The PDK used here is ASAP7 with modified .lib files: the timing, capacitance and power values were changed, while the .lef, .gds and wire RC files are unchanged. All results below are for the modified .lib, and differ from what the original PDK gives.

[src/rtl/data_unpack.sv]
// Splits a packetised MSB-first stream of IN_WIDTH-bit words into OUT_WIDTH-bit symbols; first symbol one cycle after acceptance.
// Input is stalled (ready_out low) while a full symbol is buffered or an end-of-packet flush is pending; output is never stalled.
module data_unpack #(
  parameter int IN_WIDTH  = 32,
  parameter int OUT_WIDTH = 7
) (
  input  logic                 clk,
  input  logic                 rst,
  output logic                 ready_out,
  input  logic                 valid_in,
  input  logic [IN_WIDTH-1:0]  data_in,
  input  logic                 sop_in,
  input  logic                 eop_in,
  output logic                 valid_out,
  output logic [OUT_WIDTH-1:0] data_out,
  output logic                 sop_out,
  output logic                 eop_out
);

  localparam int BUF_W = IN_WIDTH + OUT_WIDTH - 1;
  localparam int CNT_W = $clog2(BUF_W + 1);
  localparam logic [CNT_W-1:0] OUT_W_C = CNT_W'(OUT_WIDTH);
  localparam logic [CNT_W-1:0] IN_W_C  = CNT_W'(IN_WIDTH);

  logic [BUF_W-1:0] bit_buf;
  logic [CNT_W-1:0] cnt;
  logic             sop_pend;
  logic             eop_pend;
  logic [BUF_W-1:0] word_aligned;
  logic             accept;

  // Bits below cnt are always zero, so a new word can simply be OR-ed in under the residue.
  assign word_aligned = (BUF_W'(data_in) << (OUT_WIDTH - 1)) >> cnt;
  assign ready_out    = (cnt < OUT_W_C) && !eop_pend;
  assign accept       = valid_in && ready_out;

  always_ff @(posedge clk) begin
    if (rst) begin
      bit_buf   <= '0;
      cnt       <= '0;
      sop_pend  <= 1'b0;
      eop_pend  <= 1'b0;
      valid_out <= 1'b0;
      data_out  <= '0;
      sop_out   <= 1'b0;
      eop_out   <= 1'b0;
    end else begin
      valid_out <= 1'b0;
      data_out  <= '0;
      sop_out   <= 1'b0;
      eop_out   <= 1'b0;
      if (cnt >= OUT_W_C) begin
        valid_out <= 1'b1;
        data_out  <= bit_buf[BUF_W-1 -: OUT_WIDTH];
        sop_out   <= sop_pend;
        sop_pend  <= 1'b0;
        bit_buf   <= bit_buf << OUT_WIDTH;
        cnt       <= cnt - OUT_W_C;
        if (eop_pend && (cnt == OUT_W_C)) begin
          eop_out  <= 1'b1;
          eop_pend <= 1'b0;
        end
      end else if (eop_pend) begin
        // Residue is already left-aligned with zeros beneath it, so the top slice is the padded symbol.
        if (cnt != '0) begin
          valid_out <= 1'b1;
          data_out  <= bit_buf[BUF_W-1 -: OUT_WIDTH];
          sop_out   <= sop_pend;
          eop_out   <= 1'b1;
          sop_pend  <= 1'b0;
        end
        bit_buf  <= '0;
        cnt      <= '0;
        eop_pend <= 1'b0;
      end else if (accept) begin
        bit_buf <= bit_buf | word_aligned;
        cnt     <= cnt + IN_W_C;
        if (sop_in) sop_pend <= 1'b1;
        if (eop_in) eop_pend <= 1'b1;
      end
    end
  end

endmodule

[config.mk]
export PLATFORM = asap7
export DESIGN_NAME = data_unpack
export DESIGN_NICKNAME = d
export VERILOG_FILES = /design/src/rtl/data_unpack.sv
export SDC_FILE = /design/constraint.sdc
export NUM_CORES = 1
export LEC_CHECK = 0
export BUFFER_PORTS_ARGS = -buffer_cell BUFx2_ASAP7_75t_R
export CAP_MARGIN = 20
export CORE_MARGIN = 1
export CORE_UTILIZATION = 50
export CORNER = WC
export DETAILED_ROUTE_END_ITERATION = 16
export GPL_TIMING_DRIVEN = 1
export PLACE_DENSITY = 0.68
export SETUP_SLACK_MARGIN = 10.0
export SLEW_MARGIN = 20
export SYNTH_ARGS = -nofsm -noshare
export SYNTH_HDL_FRONTEND = slang
export SYNTH_SLANG_ARGS = --single-unit
export TNS_END_PERCENT = 30
export WC_NLDM_LIB_FILES = /design/modified/asap7sc7p5t_AO_RVT_SS_nldm_211120.lib /design/modified/asap7sc7p5t_INVBUF_RVT_SS_nldm_220122.lib /design/modified/asap7sc7p5t_OA_RVT_SS_nldm_211120.lib /design/modified/asap7sc7p5t_SIMPLE_RVT_SS_nldm_211120.lib /design/modified/asap7sc7p5t_SEQ_RVT_SS_nldm_220123.lib
[constraint.sdc]
# times in ps, capacitances in fF
create_clock -name clk -period 900 [get_ports clk]
set_input_delay 270 -clock clk [delete_from_list [all_inputs] [get_ports clk]]
set_output_delay 270 -clock clk [all_outputs]
set_load 1 [all_outputs]
[asap7_excerpts/config.mk]
# Some lines of asap7/config.mk
# The design's config.mk overrides what is set with ?=.
export DONT_USE_CELLS          = *x1p*_ASAP7* *xp*_ASAP7*
export DONT_USE_CELLS          += SDF* ICG*
export MIN_ROUTING_LAYER       ?= M2
export MIN_CLK_ROUTING_LAYER   ?= M4
export MAX_ROUTING_LAYER       ?= M7
[asap7_excerpts/tech.lef]
# Some lines of asap7/lef/asap7_tech_1x_201209.lef
LAYER M1
  TYPE ROUTING ;
  DIRECTION VERTICAL ;
  PITCH 0.036 ;
  WIDTH 0.018 ;
END M1
LAYER M2
  TYPE ROUTING ;
  DIRECTION HORIZONTAL ;
  WIDTH 0.018 ;
  PITCH 0.045 0.036 ;
END M2
LAYER M3
  TYPE ROUTING ;
  DIRECTION VERTICAL ;
  PITCH 0.036 ;
  WIDTH 0.018 ;
END M3
LAYER M4
  TYPE ROUTING ;
  DIRECTION HORIZONTAL ;
  PITCH 0.048 ;
  WIDTH 0.024 ;
END M4
LAYER M5
  TYPE ROUTING ;
  DIRECTION VERTICAL ;
  PITCH 0.048 ;
  WIDTH 0.024 ;
END M5
LAYER M6
  TYPE ROUTING ;
  DIRECTION HORIZONTAL ;
  PITCH 0.064 ;
  WIDTH 0.032 ;
END M6
LAYER M7
  TYPE ROUTING ;
  DIRECTION VERTICAL ;
  PITCH 0.064 ;
  WIDTH 0.032 ;
  TYPE ROUTING ;
  DIRECTION VERTICAL ;
END M7
# Some lines of asap7/lef/asap7sc7p5t_28_R_1x_220121a.lef
SITE asap7sc7p5t
  CLASS CORE ;
  SIZE 0.054 BY 0.270 ;
END asap7sc7p5t
[asap7_excerpts/setRC.tcl]
# Some lines of asap7/setRC.tcl
# Resistance in kohm and capacitance in fF, per um of wire. Final timing uses extracted values instead.
set_layer_rc -layer M2 -resistance 4.62311E-02 -capacitance 1.84542E-01
set_layer_rc -layer M3 -resistance 3.63251E-02 -capacitance 1.53955E-01
set_layer_rc -layer M4 -resistance 2.03083E-02 -capacitance 1.89434E-01
set_layer_rc -layer M5 -resistance 1.93005E-02 -capacitance 1.71593E-01
set_layer_rc -layer M6 -resistance 1.18619E-02 -capacitance 1.76146E-01
set_layer_rc -layer M7 -resistance 1.25311E-02 -capacitance 1.47030E-01
set_wire_rc -signal -resistance 3.23151E-02 -capacitance 1.73323E-01
set_wire_rc -clock -resistance 5.13971E-02 -capacitance 1.44549E-01
[asap7_excerpts/modified/cells.lib]
/* modified .lib (not the original values) */
/* Excerpt of the modified library that the flow read. It holds, for a selection of cell families,
   the type with the most total area after synthesis of run 1. Some cells of the worst setup path
   after synthesis of run 1 are included. Some of that path's arcs have their delay table, with only
   the index points near the path's slews and loads. Further tables are examples, with their first
   few index points only. Units and nominal conditions, the same in each file, are given once.
   Everything else is left out. */
/* /design/modified/asap7sc7p5t_AO_RVT_SS_nldm_211120.lib (modified) */
library (asap7sc7p5t_AO_RVT_SS_nldm_211120) {
  delay_model : table_lookup;
  capacitive_load_unit (1,ff);
  leakage_power_unit : "1pW";
  time_unit : "1ps";
  voltage_unit : "1V";
  input_threshold_pct_fall : 50;
  input_threshold_pct_rise : 50;
  nom_voltage : 0.63;
  output_threshold_pct_fall : 50;
  output_threshold_pct_rise : 50;
  slew_lower_threshold_pct_fall : 10;
  slew_lower_threshold_pct_rise : 10;
  slew_upper_threshold_pct_fall : 90;
  slew_upper_threshold_pct_rise : 90;
  lu_table_template (delay_template_7x7_x1) {
    variable_1 : input_net_transition;
    variable_2 : total_output_net_capacitance;
  }
  cell (AO21x1_ASAP7_75t_R) {
    area : 0.08748;
    leakage_power () {
      value : 989.253;
    }
    pin (Y) {
      direction : output;
      function : "(A1 * A2) + (B)";
      timing () {
        related_pin : "A1";
        timing_sense : positive_unate;
        timing_type : combinational;
        cell_rise (delay_template_7x7_x1) {
          index_1 ("5, 10, 20");
          index_2 ("0.72, 1.44, 2.88");
          values ( \
            "26.2475, 31.8328, 42.1231", \
            "27.5907, 33.1793, 43.4681", \
            "30.1886, 35.7407, 46.0329" \
          );
        }
      }
    }
    pin (A1) {
      direction : input;
      capacitance : 0.504216;
      rise_capacitance : 0.504216;
      fall_capacitance : 0.496919;
    }
    pin (A2) {
      direction : input;
      capacitance : 0.517687;
      rise_capacitance : 0.517454;
      fall_capacitance : 0.517687;
    }
    pin (B) {
      direction : input;
      capacitance : 0.518558;
      rise_capacitance : 0.514834;
      fall_capacitance : 0.518558;
    }
  }
}
/* /design/modified/asap7sc7p5t_INVBUF_RVT_SS_nldm_220122.lib (modified) */
library (asap7sc7p5t_INVBUF_RVT_SS_nldm_211120) {
  lu_table_template (delay_template_7x7_x1) {
    variable_1 : input_net_transition;
    variable_2 : total_output_net_capacitance;
  }
  cell (BUFx2_ASAP7_75t_R) {
    area : 0.0729;
    leakage_power () {
      value : 1961.34;
    }
    pin (Y) {
      direction : output;
      function : "A";
    }
    pin (A) {
      direction : input;
      capacitance : 0.49637;
      rise_capacitance : 0.49637;
      fall_capacitance : 0.496248;
    }
  }
  cell (BUFx6f_ASAP7_75t_R) {
    area : 0.1458;
    pin (Y) {
      direction : output;
      function : "A";
      timing () {
        related_pin : "A";
        timing_sense : positive_unate;
        timing_type : combinational;
        cell_rise (delay_template_7x7_x1) {
          index_1 ("20, 40");
          index_2 ("2.88, 5.76");
          values ( \
            "25.0467, 28.6526", \
            "31.3721, 34.9551" \
          );
        }
      }
    }
    pin (A) {
      direction : input;
      capacitance : 1.09686;
      rise_capacitance : 1.09686;
      fall_capacitance : 1.09566;
    }
  }
  cell (INVx1_ASAP7_75t_R) {
    area : 0.04374;
    leakage_power () {
      value : 339.436;
    }
    pin (Y) {
      direction : output;
      function : "!A";
    }
    pin (A) {
      direction : input;
      capacitance : 0.688732;
      rise_capacitance : 0.688732;
      fall_capacitance : 0.687953;
    }
  }
  cell (INVx3_ASAP7_75t_R) {
    area : 0.0729;
    pin (Y) {
      direction : output;
      function : "!A";
      timing () {
        related_pin : "A";
        timing_sense : negative_unate;
        timing_type : combinational;
        cell_rise (delay_template_7x7_x1) {
          index_1 ("20, 40, 80");
          index_2 ("2.88, 5.76, 11.52");
          values ( \
            "16.0038, 21.9721, 34.036", \
            "21.359, 29.1652, 41.4111", \
            "28.2899, 39.3155, 55.2801" \
          );
        }
      }
    }
    pin (A) {
      direction : input;
      capacitance : 1.95418;
      rise_capacitance : 1.95418;
      fall_capacitance : 1.95136;
    }
  }
}
/* /design/modified/asap7sc7p5t_OA_RVT_SS_nldm_211120.lib (modified) */
library (asap7sc7p5t_OA_RVT_SS_nldm_211120) {
  lu_table_template (delay_template_7x7_x1) {
    variable_1 : input_net_transition;
    variable_2 : total_output_net_capacitance;
  }
  power_lut_template (power_template_7x7_x1) {
    variable_1 : input_transition_time;
    variable_2 : total_output_net_capacitance;
  }
  cell (OA211x2_ASAP7_75t_R) {
    area : 0.11664;
    leakage_power () {
      value : 2132.48;
    }
    pin (Y) {
      direction : output;
      function : "(A1 * B * C) + (A2 * B * C)";
      timing () {
        related_pin : "A1";
        timing_sense : positive_unate;
        timing_type : combinational;
        cell_rise (delay_template_7x7_x1) {
          index_1 ("5, 10");
          index_2 ("1.44, 2.88, 5.76");
          values ( \
            "34.8072, 40.8097, 50.8575", \
            "36.0837, 42.0715, 52.1314" \
          );
        }
      }
      internal_power () {
        related_pin : "C";
        when : "(!A1 * A2 * B)";
        rise_power (power_template_7x7_x1) {
          index_1 ("5, 10");
          index_2 ("1.44, 2.88, 5.76");
          values ( \
            "0.167277, 0.17166, 0.177893", \
            "0.16649, 0.170887, 0.177177" \
          );
        }
      }
    }
    pin (A1) {
      direction : input;
      capacitance : 0.443468;
      rise_capacitance : 0.441053;
      fall_capacitance : 0.443468;
    }
    pin (A2) {
      direction : input;
      capacitance : 0.471775;
      rise_capacitance : 0.471775;
      fall_capacitance : 0.471334;
    }
    pin (B) {
      direction : input;
      capacitance : 0.357643;
      rise_capacitance : 0.357643;
      fall_capacitance : 0.352736;
    }
    pin (C) {
      direction : input;
      capacitance : 0.367653;
      rise_capacitance : 0.367653;
      fall_capacitance : 0.360904;
    }
  }
}
/* /design/modified/asap7sc7p5t_SIMPLE_RVT_SS_nldm_211120.lib (modified) */
library (asap7sc7p5t_SIMPLE_RVT_SS_nldm_211120) {
  lu_table_template (delay_template_7x7_x1) {
    variable_1 : input_net_transition;
    variable_2 : total_output_net_capacitance;
  }
  power_lut_template (power_template_7x7_x1) {
    variable_1 : input_transition_time;
    variable_2 : total_output_net_capacitance;
  }
  cell (AND2x4_ASAP7_75t_R) {
    area : 0.1458;
    pin (Y) {
      direction : output;
      function : "(A * B)";
      timing () {
        related_pin : "B";
        timing_sense : positive_unate;
        timing_type : combinational;
        cell_rise (delay_template_7x7_x1) {
          index_1 ("5, 10, 20, 40");
          index_2 ("2.88, 5.76");
          values ( \
            "24.9488, 30.1861", \
            "26.385, 31.6133", \
            "29.4882, 34.6996", \
            "35.2177, 40.419" \
          );
        }
      }
    }
    pin (A) {
      direction : input;
      capacitance : 0.743194;
      rise_capacitance : 0.743194;
      fall_capacitance : 0.727947;
    }
    pin (B) {
      direction : input;
      capacitance : 0.713601;
      rise_capacitance : 0.713181;
      fall_capacitance : 0.713601;
    }
  }
  cell (AND3x1_ASAP7_75t_R) {
    area : 0.08748;
    leakage_power () {
      value : 1025.3;
    }
    pin (Y) {
      direction : output;
      function : "(A * B * C)";
      timing () {
        related_pin : "A";
        timing_sense : positive_unate;
        timing_type : combinational;
        cell_rise (delay_template_7x7_x1) {
          index_1 ("40, 80, 160, 320");
          index_2 ("0.72, 1.44, 2.88");
          values ( \
            "39.2879, 44.7297, 54.2412", \
            "47.6663, 53.2569, 63.0411", \
            "59.712, 65.4476, 75.4233", \
            "77.3833, 83.6361, 93.6789" \
          );
        }
      }
    }
    pin (A) {
      direction : input;
      capacitance : 0.427961;
      rise_capacitance : 0.426696;
      fall_capacitance : 0.427961;
    }
    pin (B) {
      direction : input;
      capacitance : 0.398684;
      rise_capacitance : 0.398684;
      fall_capacitance : 0.391548;
    }
    pin (C) {
      direction : input;
      capacitance : 0.398068;
      rise_capacitance : 0.398068;
      fall_capacitance : 0.389552;
    }
  }
  cell (NAND2x1_ASAP7_75t_R) {
    area : 0.08748;
    leakage_power () {
      value : 846.517;
    }
    pin (Y) {
      direction : output;
      function : "(!A) + (!B)";
    }
    pin (A) {
      direction : input;
      capacitance : 0.82316;
      rise_capacitance : 0.82316;
      fall_capacitance : 0.794254;
    }
    pin (B) {
      direction : input;
      capacitance : 0.822755;
      rise_capacitance : 0.822673;
      fall_capacitance : 0.822755;
    }
  }
  cell (NAND2x2_ASAP7_75t_R) {
    area : 0.1458;
    pin (Y) {
      direction : output;
      function : "(!A) + (!B)";
      timing () {
        related_pin : "B";
        timing_sense : negative_unate;
        timing_type : combinational;
        cell_fall (delay_template_7x7_x1) {
          index_1 ("10, 20, 40");
          index_2 ("1.44, 2.88");
          values ( \
            "10.2703, 13.365", \
            "13.0156, 16.4488", \
            "16.7239, 21.4899" \
          );
        }
      }
    }
    pin (A) {
      direction : input;
      capacitance : 1.59419;
      rise_capacitance : 1.59419;
      fall_capacitance : 1.53999;
    }
    pin (B) {
      direction : input;
      capacitance : 1.70075;
      rise_capacitance : 1.70075;
      fall_capacitance : 1.69869;
    }
  }
  cell (NOR2x1_ASAP7_75t_R) {
    area : 0.08748;
    leakage_power () {
      value : 825.043;
    }
    pin (Y) {
      direction : output;
      function : "(!A * !B)";
      timing () {
        related_pin : "A";
        timing_sense : negative_unate;
        timing_type : combinational;
        cell_rise (delay_template_7x7_x1) {
          index_1 ("5, 10, 20");
          index_2 ("0.72, 1.44");
          values ( \
            "11.4347, 15.2477", \
            "12.773, 16.6143", \
            "15.0898, 18.9599" \
          );
        }
      }
    }
    pin (A) {
      direction : input;
      capacitance : 0.761566;
      rise_capacitance : 0.739605;
      fall_capacitance : 0.761566;
    }
    pin (B) {
      direction : input;
      capacitance : 0.77408;
      rise_capacitance : 0.77408;
      fall_capacitance : 0.772684;
    }
  }
  cell (OR3x1_ASAP7_75t_R) {
    area : 0.08748;
    leakage_power () {
      value : 588.853;
    }
    pin (Y) {
      direction : output;
      function : "(A) + (B) + (C)";
      timing () {
        related_pin : "A";
        timing_sense : positive_unate;
        timing_type : combinational;
        cell_rise (delay_template_7x7_x1) {
          index_1 ("5, 10, 20");
          index_2 ("0.72, 1.44, 2.88");
          values ( \
            "14.6306, 18.3371, 25.4394", \
            "15.957, 19.6816, 26.8174", \
            "18.6021, 22.307, 29.3617" \
          );
        }
      }
      internal_power () {
        related_pin : "C";
        rise_power (power_template_7x7_x1) {
          index_1 ("5, 10, 20");
          index_2 ("0.72, 1.44, 2.88");
          values ( \
            "0.0850478, 0.0880983, 0.0905044", \
            "0.0833479, 0.0863994, 0.0889674", \
            "0.079179, 0.0817475, 0.0844549" \
          );
        }
      }
    }
    pin (A) {
      direction : input;
      capacitance : 0.505245;
      rise_capacitance : 0.505245;
      fall_capacitance : 0.504564;
    }
    pin (B) {
      direction : input;
      capacitance : 0.470031;
      rise_capacitance : 0.463964;
      fall_capacitance : 0.470031;
    }
    pin (C) {
      direction : input;
      capacitance : 0.47051;
      rise_capacitance : 0.462291;
      fall_capacitance : 0.47051;
    }
  }
}
/* /design/modified/asap7sc7p5t_SEQ_RVT_SS_nldm_220123.lib (modified) */
library (asap7sc7p5t_SEQ_RVT_SS_nldm_220123) {
  lu_table_template (delay_template_7x7) {
    variable_1 : input_net_transition;
    variable_2 : total_output_net_capacitance;
  }
  power_lut_template (passive_power_template_7x1) {
    variable_1 : input_transition_time;
  }
  cell (DFFHQNx1_ASAP7_75t_R) {
    area : 0.2916;
    leakage_power () {
      value : 2487.11;
    }
    pin (QN) {
      direction : output;
      function : "IQN";
      timing () {
        related_pin : "CLK";
        timing_sense : non_unate;
        timing_type : rising_edge;
        cell_rise (delay_template_7x7) {
          index_1 ("5, 10, 20");
          index_2 ("2.88, 5.76");
          values ( \
            "108.637, 134.393", \
            "110.842, 136.594", \
            "115.321, 141.082" \
          );
        }
      }
    }
    pin (CLK) {
      direction : input;
      capacitance : 0.406441;
      rise_capacitance : 0.406376;
      fall_capacitance : 0.406441;
      internal_power () {
        when : "(!D * !QN)";
        fall_power (passive_power_template_7x1) {
          index_1 ("5, 10, 20");
          values ( \
            "0.514484, 0.512087, 0.507416" \
          );
        }
      }
    }
    pin (D) {
      direction : input;
      capacitance : 0.477501;
      rise_capacitance : 0.477501;
      fall_capacitance : 0.471978;
    }
    ff (IQN,IQNN) {
      clocked_on : "CLK";
      next_state : "!D";
    }
  }
}
(results with the modified .lib)
* Yosys cells after proc, flatten, opt, wreduce, memory -nomap -nowiden *
Cells that the tools add are included.

operators by class
  add/subtract/negate cells = 2
  order comparisons = 2
  equality and inequality tests = 3
  shift operators = 1
  mux-type cells = 26
  bitwise logic cells = 1
  reductions and logical operators = 11

operators with widths
  operator             count
  $mux 38              3
  $or 38x38->38        1
  $shr 38x6->38        1
  $mux 7               3
  $mux 6               3
  $mux 1               17
  $add 6x6->6 const B  1
  $eq 6x3->1 const B   1
  $ge 6x3->1 const B   1
  $lt 6x3->1 const B   1
  $reduce_bool 6->1    1
  $sub 6x3->6 const B  1
  $ne 2x1->1 const B   2
  $reduce_bool 2->1    2
  $logic_and 1x1->1    3
  $reduce_and 3->1     1
  $reduce_bool 3->1    1
  $reduce_or 3->1      1
  $reduce_or 2->1      1
  $logic_not 1->1      1

storage, ports and cells
  register bits after elaboration = 56
  output and inout bits = 11
  word-level logic and storage cells = 55

* Longest topological paths before layout *
Gate-level depths: netlist of run 1.

  depth after elaboration = 6
  depth in mapped cells = 10
  depth with buffers taken out = 8

* Worst setup path before layout of run 1 *
Ideal clock, no wire load.

  path kind = register to output
  start = reg cnt[4]
  end = out ready_out
  arrival = 267.2 ps
  path slack = 362.8 ps
  cell stages (with the launch flop) = 6
  path buffers = 1
  path through = DFFHQNx1 -> AND3x1 -> BUFx6f -> AND2x4 -> NAND2x2 -> INVx3

on the way
  cells in the longest elaborated chain, start to end = 2

ends and longest elaborated chain
  what                    RTL line  RTL
  start, declared         26        logic [CNT_W-1:0] cnt;
  start signal, assigned  58        cnt <= cnt - OUT_W_C;
  start signal, assigned  77        cnt <= cnt + IN_W_C;
  $lt 6x3->1              34        assign ready_out = (cnt < OUT_W_C) && !eop_pend;
  $logic_and 1x1->1       34
  end, declared           9         output logic ready_out,

Every way passes these cells.

* Worst setup path after layout of run 1 *
  start = reg cnt[1]
  end = out ready_out

Same word-level chain as after synthesis.

* Cells and area after synthesis of run 1, for the excerpt's cell types *
instances and area
  cell type         count  area (sq um)
  DFFHQNx1          56     16.330
  OA211x2           82     9.564
  OR3x1             77     6.736
  AO21x1            55     4.811
  NAND2x1           40     3.499
  BUFx2             42     3.062
  INVx1             55     2.406
  AND3x1            18     1.575
  NOR2x1            12     1.050
  BUFx6f            5      0.729
  AND2x4            2      0.292
  NAND2x2           2      0.292
  INVx3             1      0.073
  other types (21)  156    18.896
  all cells         603    69.313

* Worst setup path after synthesis of run 1, arc by arc *
Ideal clock, no wire load.

launch
  path kind = register to output
  launch clock arrival = 0.0 ps

arcs
  cell type  arc        edges         input transition (ps)  fanout  output load (fF)  arc delay (ps)
  DFFHQNx1   CLK -> QN  rise -> rise  0.0                    7       3.80              114.7
  AND3x1     A -> Y     rise -> rise  86.8                   1       1.10              51.6
  BUFx6f     A -> Y     rise -> rise  25.4                   10      5.65              30.2
  AND2x4     B -> Y     rise -> rise  19.1                   5       4.32              31.8
  NAND2x2    B -> Y     rise -> fall  21.4                   2       2.53              15.9
  INVx3      A -> Y     fall -> rise  24.7                   8       5.45              23.0

at the end point
  arrival = 267.2 ps
  data required time = 630.0 ps
  path slack = 362.8 ps

(results with the modified .lib)
==> results of run 1 <==
worst max-delay path by stage:
stage | endpoint | cells after the start | slack (ps)
after floorplan | ready_out | 5 | 363
after global placement | ready_out | 5 | 194
after detailed placement | ready_out | 5 | 187
after CTS | ready_out | 5 | 86
after global routing | ready_out | 5 | 66
final | ready_out | 5 | 81
worst reg2reg max path: cells and delay by family, from the launching register on:
kind / cells / stage delay [ps]
AO/OA/AOI/OAI: 1 / 21
buffers and inverters: 2 / 113
flip-flops: 1 / 142
AND/OR/NAND/NOR: 4 / 349
logic make-up (layout without fill, tap and decap cells):
family	after synthesis	count (layout)	share of synthesized area, %
AO/OA/AOI/OAI	237	237	39.9
AND/OR/NAND/NOR	196	196	25.9
flip-flops	56	56	23.6
buffers and inverters	114	121	10.6
cell usage in the layout (no fill, tap or decap), types with 4 or more instances in the layout:
| cell | n |
|---|---|
| OA211x2 | 82 |
| OR3x1 | 77 |
| AO21x1 | 55 |
| INVx1 | 54 |
| DFFHQNx1 | 52 |
| BUFx2 | 47 |
| NAND2x1 | 40 |
| OA21x2 | 34 |
| AND3x1 | 18 |
| OR2x2 | 15 |
| OAI21x1 | 14 |
| NOR2x1 | 12 |
| AOI21x1 | 12 |
| AOI221x1 | 12 |
| AND2x2 | 10 |
| OR4x1 | 8 |
| AO221x1 | 7 |
| OA33x2 | 6 |
| BUFx3 | 6 |
| AND4x1 | 5 |
| OAI22x1 | 5 |
| BUFx4 | 5 |
| AOI211x1 | 4 |
| NAND3x1 | 4 |
metrics by stage:
step | total power [µW] | hold slack, ps | area (µm²) | worst slack [ps]
floorplan | 209 | 85.4 | 69.3 | 363
global placement | 220 | 89.3 | 71.2 | 194
detailed placement | 221 | 91.1 | 71.2 | 187
CTS | 245 | 91.2 | 71.9 | 85.6
global route | 254 | 93.9 | 72.2 | 66.4
finish | 247 | 90.3 | 72.2 | 80.9
flip-flops by register name, summed over array words and instances, names as in the netlist:
register   count
valid_out      1
bit_buf       38
eop_pend       1
eop_out        1
data_out       7
cnt            6
sop_out        1
sop_pend       1
layer usage:
layer | global-route usage [%] | up-vias | part of all wire [%]
M7 | 0 | - | 0
M6 | 0 | 0 | 0
M5 | 1.86 | 0 | 1.8
M4 | 2.03 | 29 | 11
M3 | 20.2 | 401 | 49
M2 | 25.2 | 3135 | 38
M1 | - | 2231 | -
power by group:
group / switching [µW] / total, µW / internal [µW]
clock: 18.5 / 26.8 / 8.31
combinational: 60.8 / 129 / 67.5
sequential: 7.26 / 91.6 / 84.2
total: 86.6 / 247 / 160
final cells by class:
type / count / area [µm²] / share of cell area [%]
Clock buffer: 5 / 0.510 / 0.707
Sequential cell: 56 / 16.4 / 22.7
Inverter: 57 / 2.55 / 3.53
Tap cell: 86 / 2.51 / 3.47
Clock inverter: 3 / 0.233 / 0.323
Timing Repair Buffer: 56 / 4.39 / 6.08
Multi-Input combinational cell: 433 / 45.6 / 63.2
==> results.toml, run 1 <==
[cts]
hold_buffers = 0
cts.sinks = 56
insertion_delay_ps = 82
cts_buffer_depth = 2
cts_max_level = 2
cts_setup_buffers = 0
cts_tree = "built"
cts_resized = 0
clock-root-buffer = "BUFx4"
clk_pin_slew_worst_paths_ps = 44
cts_buffers = 5

[synthesis]
async_flop_share_pct = 0
synth_area_leaders = "DFFHQNx1 (24%), OA211x2 (14%), OR3x1 (9.7%)"
synthDominantCellAreaShare_pct = 23.6
netlist_instances = 603
synth_commonest_cells = "OA211x2 (82), OR3x1 (77), DFFHQNx1 (56)"
syn_area_um2 = 69.3
ys_types = 34
synth-main-ff-cell = "DFFHQNx1"
ys_ff_latch = 56
synth_nets = 640
synth_most_common_cell = "OA211x2"
postSynthAreaPerCell_um2 = 0.115
yosysSeqAreaShare_pct = 23.6
ys_warn_count = 1
synth_largest_area_cell = "DFFHQNx1"

[worst_setup_path]
path_max_fanout = 23
cp_cell_sequence = "OR3x1 > AND2x4 > NAND2x2 > INVx3 > BUFx2"
startpoint = "cnt[1]"
max_stage_delay_ps = 142
cp_slowest_cell = "DFFHQNx3"
critical_path_required_ps = 630
r2r-end = "bit_buf[35]"
crit_family = "simple AND/OR/NAND/NOR gates"
cp-end-kind = "primary output"
r2r_start = "cnt[1]"
reg2regPathDepth = 7
reg2reg_slack_ps = 272
startpoint_type = "flop"
path_class = "flop to primary output"
path_buf_inv = 2
cp_data_arrival_time_ps = 549

[die]
die_w_um = 13.8
die_h_um = 13.8
initial_core_util_pct = 50.9
io_pins = 48
die_area_um2 = 190
fp.coreArea_um2 = 136
rows = 43

[route]
drt-m2-wl_um = 629
drc = 0
drtAntennaViolNets = 0
vias = 5796
drt_iter0_drc = 209
wl_per_cell_um = 2.37
wl_m3_um = 804
finalWirelength_um = 1650
firstDrtPassIters = 4
vias_per_cell = 8.33
wl_m4_um = 182

[placed_design]
routabilityCongestion = 0.640
hpwl_um = 1240
io_buffers = 47
dp_cells = 686

[worst_hold_path]
hold_path_class = "flop to flop"
hp-start = "sop_pend"
worstHoldPathCells = 1
hold_end = "sop_out"

[layout]
final-instance-count-excl-fill = 696
syn_to_final_growth_pct = 4.17
utilization_pct = 53.1
fillers = 737
layout-drive-gt1-share_pct = 37.2
antenna_cells = 0
finalNetCount = 646

[run]
cap_violations = 0

[sta]
tightest_slew_ps = 236
max_freq_mhz = 1220
slew_headroom_pct = 26.1
slew_violations = 0
fin_crit_sh_pct = 91.0
fin_crit_ps = 819
final_hold_viol_count = 0
fin_skew_ps = 5.22
final-setup-viol-count = 0
rsz0062_at_grt = "false"
setup_tns_ps = 0

[outcome]
outcome = "finished, final reports clean"

[pwr]
power_density_nw_per_um2 = 3420
irDropWorstVdd_v = 0.00125
leakage_uw = 0.658

[global_route]
grt_pass1_vias = 4961
grt_max_degree = 98
grt_overflow = 0
grt_pass1_wl_um = 2530
track_usage_pct = 10.2
Power figures use the tool's default switching activity.
==> run 2, diff against run 1 <==
--- a/config.mk
+++ b/config.mk
@@ -7,6 +7,7 @@
 export LEC_CHECK = 0
 export BUFFER_PORTS_ARGS = -buffer_cell BUFx2_ASAP7_75t_R
 export CAP_MARGIN = 20
+export CORE_ASPECT_RATIO = 0.7
 export CORE_MARGIN = 1
 export CORE_UTILIZATION = 50
 export CORNER = WC
(results with the modified .lib)
==> run 2 against run 1 <==
Net effect:
- via count up 2.5%
- sequential share of layout area about the same
- register-to-register slack better by 4 ps
- fmax up 2.9%
- non-clock buffer count up 4
- highest routed layer unchanged
==> results.toml, run 2 (synthesis results as in run 1) <==
[cts]
cts_tree = "built"
cts_setup_buffers = 0
clock-root-buffer = "BUFx4"
cts_buffers = 5
insertion_delay_ps = 83
cts_buffer_depth = 2
cts_max_level = 2
hold_buffers = 0
cts.sinks = 56
cts_resized = 0
clk_pin_slew_worst_paths_ps = 38

[layout]
antenna_cells = 0
largest_reg_flops = 38
layout_common_cells = "OA211x2 (82), OR3x1 (77), AO21x1 (55)"
largest-register = "bit_buf"
syn_to_final_growth_pct = 4.06
final_common_cell = "OA211x2"
layout-drive-gt1-share_pct = 37.6
reg_top3 = "bit_buf: 38 flops, data_out: 7 flops, cnt: 6 flops"
finalNetCount = 650

[die]
initial_core_util_pct = 50.8
die_w_um = 16.1
io_pins = 48
die_area_um2 = 190
fp.coreArea_um2 = 136
rows = 36
die_h_um = 11.9

[worst_setup_path]
path_class = "flop to primary output"
critical_path_required_ps = 630
startpoint_type = "flop"
path_max_fanout = 23
cp_data_arrival_time_ps = 526
cp-end-kind = "primary output"

[outcome]
outcome = "finished, final reports clean"

[route]
finalWirelength_um = 1720
wl_m4_um = 241
highest-signal-layer = "M5"
vias = 5939
drt_iter0_drc = 205
drtAntennaViolNets = 0
wl_per_cell_um = 2.51
drt-m2-wl_um = 668
vias_per_cell = 8.66
drc = 0
wl_m3_um = 772
firstDrtPassIters = 4

[pwr]
finalPower_uw = 247
power_density_nw_per_um2 = 3430
leakage_uw = 0.666
irDropWorstVdd_v = 0.000977

[global_route]
track_usage_pct = 10.8
grt_overflow = 0
grt_pass1_vias = 5100
grt_pass1_wl_um = 2630
grt_max_degree = 98

[sta]
fin_crit_sh_pct = 88.4
setup_tns_ps = 0
hold_ws_ps = 88.3
fin_crit_ps = 796
slew_headroom_pct = 23.8
tightest_slew_ps = 244
fin_skew_ps = 6.93
final_hold_viol_count = 0
rsz0062_at_grt = "false"
final-setup-viol-count = 0
max_freq_mhz = 1260
slew_violations = 0

[run]
cap_violations = 0

[worst_hold_path]
hold_path_class = "flop to flop"

[placed_design]
hpwl_um = 1300
io_buffers = 47
routabilityCongestion = 0.598
==> run 2: cell count changes in the layout (fill, tap and decap cells not counted) <==
cell,before,now
BUFx2,47,48
BUFx3,6,8
BUFx4f,0,3
BUFx6f,3,2
INVx2,2,4
INVx3,3,1
INVx4,1,0
==> run 2: final timing paths <==
kind            start  slack (ps)          to  depth (start not counted)
max            cnt[1]         104   ready_out                          6
min reg2reg  sop_pend          88     sop_out                          1
min          sop_pend          88     sop_out                          1
max reg2reg    cnt[1]         276  bit_buf[9]                         10
==> run 2: routing by layer <==
layer,global-route usage (%),vias to the layer above
M1,-,2239
M2,27.1,3135
M3,20.0,515
M4,3.54,50
M5,1.89,0
M6,0,0
M7,0,-
==> run 2: layout make-up <==
| cell class | count | area [µm²] |
|---|---|---|
| Inverter | 57 | 2.55 |
| Sequential cell | 56 | 16.4 |
| Clock inverter | 2 | 0.117 |
| Tap cell | 72 | 2.10 |
| Fill cell | 742 | 64.3 |
| Clock buffer | 6 | 0.583 |
| Timing Repair Buffer | 60 | 4.77 |
| Multi-Input combinational cell | 433 | 45.6 |
==> run 2: critical path: stages (launching register included) <==
cell	delay, ps
DFFHQNx3	140
OR3x1	40
BUFx3	45
AND2x4	62
NAND2x2	69
INVx3	42
BUFx2	39
==> run 2: through the flow <==
step / std cells / area, µm² / utilization, % / setup WS, ps
4_1_cts: 683 / 71.7 / 52.6 / 107
3_3_place_gp: 673 / 70.8 / 51.9 / 191
6_report: 686 / 72.1 / 52.9 / 104
5_1_grt: 686 / 72.1 / 52.9 / 83.7
2_1_floorplan: 603 / 69.3 / - / 363
3_5_place_dp: 675 / 71.0 / 52.1 / 179
==> run 2: where the power goes <==
part / internal (µW) / switching [µW]
combinational: 67.8 / 61.7
sequential: 84.2 / 7.27
clock: 8.21 / 17.3
total: 160 / 86.2
==> run 3, diff against run 2 <==
--- a/config.mk
+++ b/config.mk
@@ -5,6 +5,7 @@
 export SDC_FILE = /design/constraint.sdc
 export NUM_CORES = 1
 export LEC_CHECK = 0
+export ABC_AREA = 1
 export BUFFER_PORTS_ARGS = -buffer_cell BUFx2_ASAP7_75t_R
 export CAP_MARGIN = 20
 export CORE_ASPECT_RATIO = 0.7
@@ -13,7 +14,7 @@
 export CORNER = WC
 export DETAILED_ROUTE_END_ITERATION = 16
 export GPL_TIMING_DRIVEN = 1
-export PLACE_DENSITY = 0.68
+export PLACE_DENSITY = 0.67
 export SETUP_SLACK_MARGIN = 10.0
 export SLEW_MARGIN = 20
 export SYNTH_ARGS = -nofsm -noshare
(results with the modified .lib)
==> run 3 against run 2 <==
Net effect:
- via count is 1.8% lower
- clock power is 4% lower
- first-iteration DRC count shrank 65%
- clock-buffer cell count is 1 lower
- global-route usage fell by 1.5 points
- power rose by 130%
- hold slack better by 1.5 ps
- die area is 16% higher
- sequential share of layout area decreased by 3.4 points
- flip-flop and latch count is the same
- non-clock buffer count shrank 1
- critical endpoint unchanged
- critical path type unchanged
- critical path depth is 1 higher
- largest cell class unchanged
==> results.toml, run 3 <==
[worst_setup_path]
path_max_fanout = 22
cp-end-kind = "primary output"
cp_data_arrival_time_ps = 535
critical_path_required_ps = 630
startpoint_type = "flop"
path_class = "flop to primary output"

[sta]
final_hold_viol_count = 0
setup_tns_ps = 0
tightest_slew_ps = 215
fin_skew_ps = 5.43
max_freq_mhz = 1240
final-setup-viol-count = 0
rsz0062_at_grt = "false"
slew_violations = 0
fin_crit_sh_pct = 89.5
slew_headroom_pct = 32.8
fin_crit_ps = 805

[layout]
final-instance-count-excl-fill = 762
largest-register = "bit_buf"
finalNetCount = 721
layout-drive-gt1-share_pct = 20.3
layout_common_cells = "NOR2x1 (143), NOR3x1 (120), DFFHQNx1 (52)"
fillers = 850
antenna_cells = 0
largest_reg_flops = 38
final_common_cell = "NOR2x1"
syn_to_final_growth_pct = 3.19
reg_top3 = "bit_buf: 38 flops, data_out: 7 flops, cnt: 6 flops"

[cts]
cts_setup_buffers = 0
cts_resized = 0
cts_buffers = 5
clock-root-buffer = "BUFx4"
insertion_delay_ps = 82
cts_max_level = 2
cts_buffer_depth = 2
cts_tree = "built"
cts.sinks = 56
clk_pin_slew_worst_paths_ps = 41
hold_buffers = 0

[global_route]
grt_pass1_vias = 5244
grt_pass1_wl_um = 2670
grt_max_degree = 37
grt_overflow = 0
track_usage_pct = 9.30

[route]
vias_per_cell = 7.65
firstDrtPassIters = 2
vias = 5832
wl_per_cell_um = 2.22
drt_iter0_drc = 71
drc = 0
wl_m4_um = 170
drt-m2-wl_um = 774
wl_m3_um = 736
drtAntennaViolNets = 0
finalWirelength_um = 1700

[synthesis]
synth_nets = 705
netlist_instances = 668
synth_commonest_cells = "NOR2x1 (143), NOR3x1 (120), DFFHQNx1 (56)"
ys_warn_count = 1
synth_most_common_cell = "NOR2x1"
postSynthAreaPerCell_um2 = 0.123
ys_ff_latch = 56
syn_area_um2 = 82.2
async_flop_share_pct = 0
ys_types = 32
synth_largest_area_cell = "NOR3x1"
yosysSeqAreaShare_pct = 19.9
synth_area_leaders = "NOR3x1 (23%), DFFHQNx1 (20%), NOR2x1 (15%)"
synth-main-ff-cell = "DFFHQNx1"
synthDominantCellAreaShare_pct = 23.4

[die]
die_h_um = 12.7
fp.coreArea_um2 = 161
io_pins = 48
die_area_um2 = 220
rows = 39
initial_core_util_pct = 51.1
die_w_um = 17.3

[placed_design]
routabilityCongestion = 0.652
dp_cells = 755
hpwl_um = 1350
io_buffers = 47

[pwr]
irDropWorstVdd_v = 0.00313
power_density_nw_per_um2 = 6700
leakage_uw = 0.669

[run]
cap_violations = 0

[outcome]
outcome = "finished, final reports clean"

[worst_hold_path]
hold_path_class = "flop to flop"
==> run 3: changes by cell type in the layout (fill, tap and decap cells not counted), sizes merged, moves of 9 or more <==
| cell | before | now |
|---|---|---|
| OR2 | 15 | 1 |
| OAI21 | 14 | 50 |
| OR3 | 77 | 21 |
| AO21 | 55 | 29 |
| NOR3 | 0 | 120 |
| NAND2 | 42 | 24 |
| NOR2 | 12 | 148 |
| OA211 | 82 | 2 |
| AOI21 | 12 | 40 |
| AOI221 | 12 | 3 |
==> run 3: cells by family (layout without fill, tap and decap cells) <==
family                 count (synthesis)  in the layout  share of synthesized area [%]
and+or+nand+nor                      337            337                           47.5
AOI/OAI and AO/OA                    173            173                           23.6
buffers and inverters                102            118                           8.98
DFF                                   56             56                           19.9
==> run 3: path summary, 6_finish.rpt <==
path	from	to	slack [ps]	cells after the start
worst min-delay path	bit_buf[36]	data_out[5]	90	1
worst max-delay path	cnt[5]	ready_out	95	7
worst max register to register	cnt[3]	data_out[2]	292	10
worst min register to register	bit_buf[36]	data_out[5]	90	1
==> run 3: per-layer routing <==
metal	vias to the layer above	part of all wire (%)	GRT usage (%)
M1	2290	-	-
M7	-	0	0
M4	28	10	2.90
M3	339	43	16.2
M6	0	0	0
M5	0	0.83	0.833
M2	3175	46	25.5
==> run 3: critical path, stage by stage, from the launching register on <==
cell and delay (ps):
DFFHQNx1 161, INVx3 32, NOR2x2 30, NAND2x2 25
NOR2x2 60, INVx2 31, NOR2x2 59, BUFx2 51
==> run 3: final cells by class <==
cell class                      instances  area (µm²)  area share [%]
Clock buffer                            5       0.510           0.602
Clock inverter                          2       0.131           0.155
Inverter                               52        2.55            3.01
Multi-Input combinational cell        510        58.5            68.9
Sequential cell                        56        16.4            19.3
Tap cell                               78        2.27            2.68
Timing Repair Buffer                   59        4.48            5.28
==> run 3: power by group <==
part	internal, µW	switching, µW
clock	7.64	16.9
combinational	155	262
sequential	109	16.0
==> run 3: through the flow <==
step / setup slack [ps] / power, µW / area [µm²] / util, % / hold WS (ps)
3_3_place_gp: 203 / 542 / 84.2 / 52.3 / 91.7
2_1_floorplan: 298 / 510 / 82.2 / - / 87.2
6_report: 94.8 / 568 / 84.8 / 52.7 / 89.8
4_1_cts: 91.9 / 568 / 84.8 / 52.7 / 89.1
3_5_place_dp: 193 / 546 / 84.2 / 52.3 / 90.9
5_1_grt: 69.4 / 594 / 84.8 / 52.7 / 93.8
